<file path="config.mk">
export PLATFORM = ihp-sg13g2
export DESIGN_NAME = rs_alu_flat
export DESIGN_NICKNAME = d
export VERILOG_FILES = /design/src/rtl/rs_alu_if.sv /design/src/rtl/rs_alu.sv /design/src/flat_wrapper.sv
export SDC_FILE = /design/constraint.sdc
export NUM_CORES = 2
export LEC_CHECK = 0
export ABC_AREA = 1
export BUFFER_PORTS_ARGS = -buffer_cell sg13g2_buf_2
export CORE_ASPECT_RATIO = 1.4
export CORE_MARGIN = 20
export CORE_UTILIZATION = 54
export CTS_CLUSTER_DIAMETER = 30
export CTS_CLUSTER_SIZE = 5
export DETAILED_ROUTE_END_ITERATION = 7
export GPL_ROUTABILITY_DRIVEN = 0
export MAX_ROUTING_LAYER = Metal4
export PLACE_DENSITY_LB_ADDON = 0.25
export RECOVER_POWER = 50
export SLEW_MARGIN = 20
export SYNTH_ARGS = -nofsm -noshare
export SYNTH_HDL_FRONTEND = slang
export SYNTH_SLANG_ARGS = --single-unit
</file>
<file path="constraint.sdc">
create_clock -name clk -period 1.6 [get_ports clk]
set_input_delay 0.32 -clock clk [delete_from_list [all_inputs] [get_ports clk]]
set_output_delay 0.32 -clock clk [all_outputs]
set_load 0.03 [all_outputs]
</file>
<file path="src/rtl/rs_alu_if.sv">
// Signal bundle for the ALU reservation station: issue port, both CDBs, flush
// and the dispatch handshake toward the ALU.
`ifndef ROB_ID_WIDTH
`define ROB_ID_WIDTH 4
`endif
`ifndef AluOpBus
`define AluOpBus 4:0
`endif

interface rs_alu_if #(
    parameter int ROB_W = `ROB_ID_WIDTH,
    parameter int OP_W  = $bits(logic [`AluOpBus])
);
    logic             flush;

    logic             rs_alu_we;
    logic [OP_W-1:0]  rs_alu_op;
    logic [31:0]      rs_alu_vj;
    logic [31:0]      rs_alu_vk;
    logic [ROB_W-1:0] rs_alu_qj;
    logic [ROB_W-1:0] rs_alu_qk;
    logic             rs_alu_qj_valid;
    logic             rs_alu_qk_valid;
    logic [ROB_W-1:0] rs_alu_dest;
    logic [31:0]      rs_alu_imm;
    logic [31:0]      rs_alu_pc;
    logic [31:0]      rs_alu_pred_target;
    logic             rs_alu_full;

    logic             cdb0_valid;
    logic [ROB_W-1:0] cdb0_rob_id;
    logic [31:0]      cdb0_value;
    logic             cdb1_valid;
    logic [ROB_W-1:0] cdb1_rob_id;
    logic [31:0]      cdb1_value;

    logic             alu_valid;
    logic             alu_ready;
    logic [OP_W-1:0]  alu_op;
    logic [31:0]      alu_vj;
    logic [31:0]      alu_vk;
    logic [31:0]      alu_imm;
    logic [31:0]      alu_pc;
    logic [31:0]      alu_pred_target;
    logic [ROB_W-1:0] alu_dest;

    modport master (
        output flush,
        output rs_alu_we, rs_alu_op, rs_alu_vj, rs_alu_vk, rs_alu_qj, rs_alu_qk,
        output rs_alu_qj_valid, rs_alu_qk_valid, rs_alu_dest,
        output rs_alu_imm, rs_alu_pc, rs_alu_pred_target,
        input  rs_alu_full,
        output cdb0_valid, cdb0_rob_id, cdb0_value,
        output cdb1_valid, cdb1_rob_id, cdb1_value,
        input  alu_valid,
        output alu_ready,
        input  alu_op, alu_vj, alu_vk, alu_imm, alu_pc, alu_pred_target, alu_dest
    );

    modport slave (
        input  flush,
        input  rs_alu_we, rs_alu_op, rs_alu_vj, rs_alu_vk, rs_alu_qj, rs_alu_qk,
        input  rs_alu_qj_valid, rs_alu_qk_valid, rs_alu_dest,
        input  rs_alu_imm, rs_alu_pc, rs_alu_pred_target,
        output rs_alu_full,
        input  cdb0_valid, cdb0_rob_id, cdb0_value,
        input  cdb1_valid, cdb1_rob_id, cdb1_value,
        output alu_valid,
        input  alu_ready,
        output alu_op, alu_vj, alu_vk, alu_imm, alu_pc, alu_pred_target, alu_dest
    );
endinterface

</file>
<file path="src/rtl/rs_alu.sv">
// ALU reservation station: holds issued ops until both operands arrive on a CDB,
// then dispatches the lowest-index ready entry to the ALU.
`ifndef ROB_ID_WIDTH
`define ROB_ID_WIDTH 4
`endif
`ifndef AluOpBus
`define AluOpBus 4:0
`endif

module rs_alu #(
    parameter int RS_DEPTH = 8,
    parameter int ROB_W    = `ROB_ID_WIDTH,
    parameter int OP_W     = $bits(logic [`AluOpBus])
) (
    input logic    clk,
    input logic    rst,
    rs_alu_if.slave bus
);
    localparam int IDX_W = $clog2(RS_DEPTH);

    logic [RS_DEPTH-1:0] r_busy;
    logic [RS_DEPTH-1:0] r_qjValid;
    logic [RS_DEPTH-1:0] r_qkValid;
    logic [OP_W-1:0]     r_op         [RS_DEPTH];
    logic [31:0]         r_vj         [RS_DEPTH];
    logic [31:0]         r_vk         [RS_DEPTH];
    logic [ROB_W-1:0]    r_qj         [RS_DEPTH];
    logic [ROB_W-1:0]    r_qk         [RS_DEPTH];
    logic [ROB_W-1:0]    r_dest       [RS_DEPTH];
    logic [31:0]         r_imm        [RS_DEPTH];
    logic [31:0]         r_pc         [RS_DEPTH];
    logic [31:0]         r_predTarget [RS_DEPTH];

    logic                w_cdb0Valid;
    logic [ROB_W-1:0]    w_cdb0Tag;
    logic [31:0]         w_cdb0Value;
    logic                w_cdb1Valid;
    logic [ROB_W-1:0]    w_cdb1Tag;
    logic [31:0]         w_cdb1Value;

    logic [RS_DEPTH-1:0] w_ready;
    logic                w_full;
    logic                w_selFound;
    logic [IDX_W-1:0]    w_selIdx;
    logic [IDX_W-1:0]    w_allocIdx;
    logic                w_dispValid;
    logic                w_fire;
    logic                w_alloc;
    logic [RS_DEPTH-1:0] w_busyNext;
    logic [31:0]         w_issVj;
    logic [31:0]         w_issVk;
    logic                w_issQjValid;
    logic                w_issQkValid;

    assign w_cdb0Valid = bus.cdb0_valid;
    assign w_cdb0Tag   = bus.cdb0_rob_id;
    assign w_cdb0Value = bus.cdb0_value;
    assign w_cdb1Valid = bus.cdb1_valid;
    assign w_cdb1Tag   = bus.cdb1_rob_id;
    assign w_cdb1Value = bus.cdb1_value;

    // cdb0 is checked first so it wins when both buses carry the same tag.
    function automatic logic f_cdbHit(input logic [ROB_W-1:0] tag);
        return (w_cdb0Valid && (w_cdb0Tag == tag)) || (w_cdb1Valid && (w_cdb1Tag == tag));
    endfunction

    function automatic logic [31:0] f_cdbValue(input logic [ROB_W-1:0] tag);
        return (w_cdb0Valid && (w_cdb0Tag == tag)) ? w_cdb0Value : w_cdb1Value;
    endfunction

    assign w_ready     = r_busy & ~r_qjValid & ~r_qkValid;
    assign w_full      = &r_busy;
    assign w_dispValid = w_selFound & ~bus.flush;
    assign w_fire      = w_dispValid & bus.alu_ready;
    assign w_alloc     = bus.rs_alu_we & ~w_full & ~bus.flush;

    assign bus.rs_alu_full = w_full;
    assign bus.alu_valid   = w_dispValid;

    // Priority encoders: scanning downward leaves the lowest matching index.
    always_comb begin
        w_selFound = 1'b0;
        w_selIdx   = '0;
        w_allocIdx = '0;
        for (int i = RS_DEPTH - 1; i >= 0; i--) begin
            if (w_ready[i]) begin
                w_selFound = 1'b1;
                w_selIdx   = IDX_W'(i);
            end
            if (!r_busy[i]) begin
                w_allocIdx = IDX_W'(i);
            end
        end
    end

    always_comb begin
        w_issVj      = bus.rs_alu_vj;
        w_issVk      = bus.rs_alu_vk;
        w_issQjValid = bus.rs_alu_qj_valid;
        w_issQkValid = bus.rs_alu_qk_valid;
        if (bus.rs_alu_qj_valid && f_cdbHit(bus.rs_alu_qj)) begin
            w_issVj      = f_cdbValue(bus.rs_alu_qj);
            w_issQjValid = 1'b0;
        end
        if (bus.rs_alu_qk_valid && f_cdbHit(bus.rs_alu_qk)) begin
            w_issVk      = f_cdbValue(bus.rs_alu_qk);
            w_issQkValid = 1'b0;
        end
    end

    // Allocation picks from registered busy bits, so it never lands on the slot being freed.
    always_comb begin
        w_busyNext = r_busy;
        if (w_fire) begin
            w_busyNext[w_selIdx] = 1'b0;
        end
        if (w_alloc) begin
            w_busyNext[w_allocIdx] = 1'b1;
        end
    end

    always_ff @(posedge clk) begin
        if (rst || bus.flush) begin
            r_busy <= '0;
        end else begin
            r_busy <= w_busyNext;
        end
    end

    // Payload needs no reset; busy alone decides whether an entry means anything.
    always_ff @(posedge clk) begin
        for (int i = 0; i < RS_DEPTH; i++) begin
            if (w_alloc && (w_allocIdx == IDX_W'(i))) begin
                r_op[i]         <= bus.rs_alu_op;
                r_vj[i]         <= w_issVj;
                r_vk[i]         <= w_issVk;
                r_qj[i]         <= bus.rs_alu_qj;
                r_qk[i]         <= bus.rs_alu_qk;
                r_qjValid[i]    <= w_issQjValid;
                r_qkValid[i]    <= w_issQkValid;
                r_dest[i]       <= bus.rs_alu_dest;
                r_imm[i]        <= bus.rs_alu_imm;
                r_pc[i]         <= bus.rs_alu_pc;
                r_predTarget[i] <= bus.rs_alu_pred_target;
            end else if (r_busy[i]) begin
                if (r_qjValid[i] && f_cdbHit(r_qj[i])) begin
                    r_vj[i]      <= f_cdbValue(r_qj[i]);
                    r_qjValid[i] <= 1'b0;
                end
                if (r_qkValid[i] && f_cdbHit(r_qk[i])) begin
                    r_vk[i]      <= f_cdbValue(r_qk[i]);
                    r_qkValid[i] <= 1'b0;
                end
            end
        end
    end

    always_comb begin
        bus.alu_op          = '0;
        bus.alu_vj          = '0;
        bus.alu_vk          = '0;
        bus.alu_imm         = '0;
        bus.alu_pc          = '0;
        bus.alu_pred_target = '0;
        bus.alu_dest        = '0;
        if (w_dispValid) begin
            bus.alu_op          = r_op[w_selIdx];
            bus.alu_vj          = r_vj[w_selIdx];
            bus.alu_vk          = r_vk[w_selIdx];
            bus.alu_imm         = r_imm[w_selIdx];
            bus.alu_pc          = r_pc[w_selIdx];
            bus.alu_pred_target = r_predTarget[w_selIdx];
            bus.alu_dest        = r_dest[w_selIdx];
        end
    end
endmodule

</file>
<file path="src/flat_wrapper.sv">
// flat-port wrapper written by rule: the top's interface ports become plain ports
module rs_alu_flat 
#(
    parameter int RS_DEPTH = 8,
    parameter int ROB_W    = `ROB_ID_WIDTH,
    parameter int OP_W     = $bits(logic [`AluOpBus])
)
  (clk, rst, bus_flush, bus_rs_alu_we, bus_rs_alu_op, bus_rs_alu_vj, bus_rs_alu_vk, bus_rs_alu_qj, bus_rs_alu_qk, bus_rs_alu_qj_valid, bus_rs_alu_qk_valid, bus_rs_alu_dest, bus_rs_alu_imm, bus_rs_alu_pc, bus_rs_alu_pred_target, bus_rs_alu_full, bus_cdb0_valid, bus_cdb0_rob_id, bus_cdb0_value, bus_cdb1_valid, bus_cdb1_rob_id, bus_cdb1_value, bus_alu_valid, bus_alu_ready, bus_alu_op, bus_alu_vj, bus_alu_vk, bus_alu_imm, bus_alu_pc, bus_alu_pred_target, bus_alu_dest);
  rs_alu_if #(.ROB_W(ROB_W), .OP_W(OP_W)) bus_i ();
  input logic clk;
  input logic rst;
  input wire logic [$bits(bus_i.flush)-1:0] bus_flush;
  input wire logic [$bits(bus_i.rs_alu_we)-1:0] bus_rs_alu_we;
  input wire logic [$bits(bus_i.rs_alu_op)-1:0] bus_rs_alu_op;
  input wire logic [$bits(bus_i.rs_alu_vj)-1:0] bus_rs_alu_vj;
  input wire logic [$bits(bus_i.rs_alu_vk)-1:0] bus_rs_alu_vk;
  input wire logic [$bits(bus_i.rs_alu_qj)-1:0] bus_rs_alu_qj;
  input wire logic [$bits(bus_i.rs_alu_qk)-1:0] bus_rs_alu_qk;
  input wire logic [$bits(bus_i.rs_alu_qj_valid)-1:0] bus_rs_alu_qj_valid;
  input wire logic [$bits(bus_i.rs_alu_qk_valid)-1:0] bus_rs_alu_qk_valid;
  input wire logic [$bits(bus_i.rs_alu_dest)-1:0] bus_rs_alu_dest;
  input wire logic [$bits(bus_i.rs_alu_imm)-1:0] bus_rs_alu_imm;
  input wire logic [$bits(bus_i.rs_alu_pc)-1:0] bus_rs_alu_pc;
  input wire logic [$bits(bus_i.rs_alu_pred_target)-1:0] bus_rs_alu_pred_target;
  output wire logic [$bits(bus_i.rs_alu_full)-1:0] bus_rs_alu_full;
  input wire logic [$bits(bus_i.cdb0_valid)-1:0] bus_cdb0_valid;
  input wire logic [$bits(bus_i.cdb0_rob_id)-1:0] bus_cdb0_rob_id;
  input wire logic [$bits(bus_i.cdb0_value)-1:0] bus_cdb0_value;
  input wire logic [$bits(bus_i.cdb1_valid)-1:0] bus_cdb1_valid;
  input wire logic [$bits(bus_i.cdb1_rob_id)-1:0] bus_cdb1_rob_id;
  input wire logic [$bits(bus_i.cdb1_value)-1:0] bus_cdb1_value;
  output wire logic [$bits(bus_i.alu_valid)-1:0] bus_alu_valid;
  input wire logic [$bits(bus_i.alu_ready)-1:0] bus_alu_ready;
  output wire logic [$bits(bus_i.alu_op)-1:0] bus_alu_op;
  output wire logic [$bits(bus_i.alu_vj)-1:0] bus_alu_vj;
  output wire logic [$bits(bus_i.alu_vk)-1:0] bus_alu_vk;
  output wire logic [$bits(bus_i.alu_imm)-1:0] bus_alu_imm;
  output wire logic [$bits(bus_i.alu_pc)-1:0] bus_alu_pc;
  output wire logic [$bits(bus_i.alu_pred_target)-1:0] bus_alu_pred_target;
  output wire logic [$bits(bus_i.alu_dest)-1:0] bus_alu_dest;
  assign bus_i.flush = bus_flush;
  assign bus_i.rs_alu_we = bus_rs_alu_we;
  assign bus_i.rs_alu_op = bus_rs_alu_op;
  assign bus_i.rs_alu_vj = bus_rs_alu_vj;
  assign bus_i.rs_alu_vk = bus_rs_alu_vk;
  assign bus_i.rs_alu_qj = bus_rs_alu_qj;
  assign bus_i.rs_alu_qk = bus_rs_alu_qk;
  assign bus_i.rs_alu_qj_valid = bus_rs_alu_qj_valid;
  assign bus_i.rs_alu_qk_valid = bus_rs_alu_qk_valid;
  assign bus_i.rs_alu_dest = bus_rs_alu_dest;
  assign bus_i.rs_alu_imm = bus_rs_alu_imm;
  assign bus_i.rs_alu_pc = bus_rs_alu_pc;
  assign bus_i.rs_alu_pred_target = bus_rs_alu_pred_target;
  assign bus_rs_alu_full = bus_i.rs_alu_full;
  assign bus_i.cdb0_valid = bus_cdb0_valid;
  assign bus_i.cdb0_rob_id = bus_cdb0_rob_id;
  assign bus_i.cdb0_value = bus_cdb0_value;
  assign bus_i.cdb1_valid = bus_cdb1_valid;
  assign bus_i.cdb1_rob_id = bus_cdb1_rob_id;
  assign bus_i.cdb1_value = bus_cdb1_value;
  assign bus_alu_valid = bus_i.alu_valid;
  assign bus_i.alu_ready = bus_alu_ready;
  assign bus_alu_op = bus_i.alu_op;
  assign bus_alu_vj = bus_i.alu_vj;
  assign bus_alu_vk = bus_i.alu_vk;
  assign bus_alu_imm = bus_i.alu_imm;
  assign bus_alu_pc = bus_i.alu_pc;
  assign bus_alu_pred_target = bus_i.alu_pred_target;
  assign bus_alu_dest = bus_i.alu_dest;
  rs_alu #(.RS_DEPTH(RS_DEPTH), .ROB_W(ROB_W), .OP_W(OP_W)) u_core (.clk(clk), .rst(rst), .bus(bus_i));
endmodule
</file>
==> impl_metrics.yaml <==
outcome:
  status: "complete, but fails checks"
  violations: "fanout limit, setup timing"
synthesis:
  postSynthAreaPerCell_sq_um: 14.2
  synth_seq_cells: 1440
  synthFlopType: "dfrbpq_1"
  ys_types: 36
  synth_cells: 11500
  synth_warnings: 1
  synth_seq_area_share: 0.435
  synth_area_sq_um: 162000
critical_path:
  critPathMaxFanout: 8
  rr_startpoint: "u_core.r_busy[0]"
  crit_start: "u_core.r_qkValid[4]"
  endpoint_kind: "primary output"
  critPathKind: "reg2out"
  cp.required_ps: 1280
  r2r-end: "u_core.r_vk[2][7]"
  endpoint: "bus_alu_vj[29]"
  start_kind: "flop"
  crit_arrival_ps: 2060
  reg2regPathDepth: 14
  reg2reg_slack_ps: -720
cts:
  path_clk_slew_ps: 20
  cts_tree: "built"
  numCtsBuffers: 477
  cts-root-buf: "buf_16"
  insertion_delay_ps: 470
  clk_path_buf_depth: 4
  clock_sinks: 1440
  h-tree-depth: 6
sta:
  finalSetupViolations: 1238
  worst_pin_slew_ps: 360
  drv_fanout: 1
  finClkSkew_ps: 23.8
  slew_headroom: 0.856
  fmax_ghz: 0.419
  rsz0062_at_grt: "yes"
  hold_slack_ps: 142
  post-route-min-period_ps: 2380
  slew_violations: 0
  period_share: 1.49
  setup_ws_ps: -784
  hold_violations: 0
die:
  die_w_microns: 503
  tap_cells: 0
  core_area_sq_um: 297000
  start_util: 0.545
  rows: 170
  die_h_microns: 688
  ios: 429
  dieArea_sq_um: 346000
grt:
  grt_max_degree: 17
  track_usage: 0.229
  grt_antenna_before_repair: 5
  first_global_vias: 87100
  grt_pass1_wl_microns: 678000
  grt-ovfl-total: 0
placed_design:
  portBuffers: 428
  dp_hpwl_microns: 350000
  dp_slack_ps: -602
worst_hold_path:
  hold_class: "in2reg"
  holdPathStages: 4
power:
  powerDensity_nw_per_um2: 574
  ir_drop_v: 0.0234
  p_total_uw: 127000
  leakage_uw: 7.02
final_layout:
  fillers: 12400
  layout.nets: 14900
  drive_above_1_share: 0.212
  syn2layout_area_growth_pct: 36.1
  post-route-util: 0.742
routing:
  firstDrtPassIters: 6
  vias: 93100
  drt_iter0_drc: 8186
  post-route-drc-count: 0
  vias_per_cell: 6.23
  antenna_left: 0
  wl_microns: 468000
  wire_per_inst_microns: 31.3
job:
  maxCapViolations: 0
state kept, by name, summed over array words and instances (netlist names):
| signal | cells |
|---|---|
| u_core.r_imm | 256 |
| u_core.r_pc | 256 |
| u_core.r_predTarget | 256 |
| u_core.r_vj | 256 |
| u_core.r_vk | 256 |
| u_core.r_op | 40 |
| u_core.r_dest | 32 |
| u_core.r_qj | 32 |
| u_core.r_qk | 32 |
| u_core.r_busy | 8 |
| u_core.r_qjValid | 8 |
| u_core.r_qkValid | 8 |
what timing repair did:
| action | in CTS | in global routing |
|---|---|---|
| pin swaps | 173 | 204 |
| setup buffers | 36 | 34 |
| hold buffers | 1 | 0 |
| endpoints found under the hold margin | 2 | 0 |
| endpoints found under the setup margin | 852 | 1259 |
| resized for setup | 587 | 434 |
final cells by class:
class,instances,area (sq um),share of cell area
antenna,5,27.2,0.000123
clock buffer,573,24700,0.112
clock inverter,183,1160,0.00526
inverter,463,2700,0.0122
multi-input combinational,8370,72800,0.330
sequential,1440,70600,0.320
tie,1440,10500,0.0474
timing repair buffer,2478,38300,0.174
report_power, final:
part           internal [uW]  total (uW)  switching [uW]
clock                  49600       67100           17600
sequential             51200       51800             677
combinational           2970        7660            4700
total                 104000      127000           22900
critical path: stages (launching register included):
cell and delay [ps]:
dfrbpq_1 180, inv_1 50, nand3_1 60, nand2_2 120
nor3_1 130, nor2b_1 80, buf_8 130, buf_8 100
buf_16 90, buf_8 80, nor2_1 100, nor3_2 70
nand2_2 50, nand2_2 60, nor2_2 160, buf_8 130
worst min path at each step:
stage	slack, ps	endpoint	startpoint
finish	140	u_core.r_qk[1][9]	bus_rs_alu_qk[1]
global route	20	u_core.r_qk[0][3]	bus_rs_alu_qk[3]
CTS	7	u_core.r_qk[1][9]	bus_rs_alu_qk[1]
detailed placement	280	u_core.r_predTarget[5][11]	u_core.r_predTarget[5][11]
global placement	280	u_core.r_predTarget[5][9]	u_core.r_predTarget[5][9]
floorplan	270	u_core.r_dest[7][3]	u_core.r_dest[7][3]
layout by cell type (no fill, tap or decap), types with 29 or more instances in the layout:
master,instances
nor2_1,1076
buf_8,721
inv_1,512
nand3_1,1447
tiehi,1440
nand2_2,242
xor2_1,29
nor3_2,193
nor3_1,65
nor2b_1,605
o21ai_1,1044
inv_2,118
buf_2,623
nand2_1,2411
a21oi_1,640
nand2b_1,39
nand2b_2,41
buf_4,258
buf_16,684
and2_1,128
nor2_2,237
buf_1,764
a22oi_1,93
dfrbpq_1,1433
cell usage after synthesis (2+ instances only):
library cell	number	area, sq um
nor3_1	169	1530
nand3_1	1447	13100
nand2b_2	41	595
buf_8	364	8590
inv_1	428	2330
o21ai_1	1044	9470
xor2_1	29	421
inv_2	20	145
nor2_2	6	65.3
nand2_2	66	719
nand2b_1	39	354
nor3_2	89	1450
nand2_1	2587	18800
nor2_1	1307	9490
a221oi_1	8	116
dfrbpq_1	1440	70500
buf_4	355	5150
buf_1	196	1420
nor4_1	5	54.4
buf_16	22	998
xnor2_1	19	276
buf_2	247	2240
a21o_1	3	38.1
nand4_1	20	218
nor2b_1	609	5520
inv_4	11	120
inv_8	3	54.4
a21oi_2	16	232
and2_1	129	1170
nor2b_2	2	25.4
a22oi_1	93	1010
a21oi_1	640	5810
per-stage QoR:
step	std cells	instance area, sq um	TNS, ps
after floorplan	12900	173000	0
after global placement	14100	187000	-170680
after detailed placement	14100	187000	-213660
after CTS	14900	218000	-182770
after global routing	15000	221000	-502460
final	15000	221000	-288520
per-layer routing:
metal,vias to the layer above,wire (microns),GRT usage
Metal4,0,59700,0.0314
Metal3,6438,181000,0.234
Metal5,-,0,-
Metal1,43600,-,-
Metal2,43000,227000,0.421
kinds of logic (layout without fill, tap and decap cells):
kind of cell	after synthesis	in the layout	share of synthesized area
other	1	1445	0.0000448
buffers and inverters	1647	3697	0.130
AND/OR/NAND/NOR	6518	6518	0.328
XOR/XNOR	48	48	0.00430
flip-flops	1440	1440	0.435
AO/OA/AOI/OAI	1804	1804	0.103
Note: power is estimated with default switching activity, not from simulation.
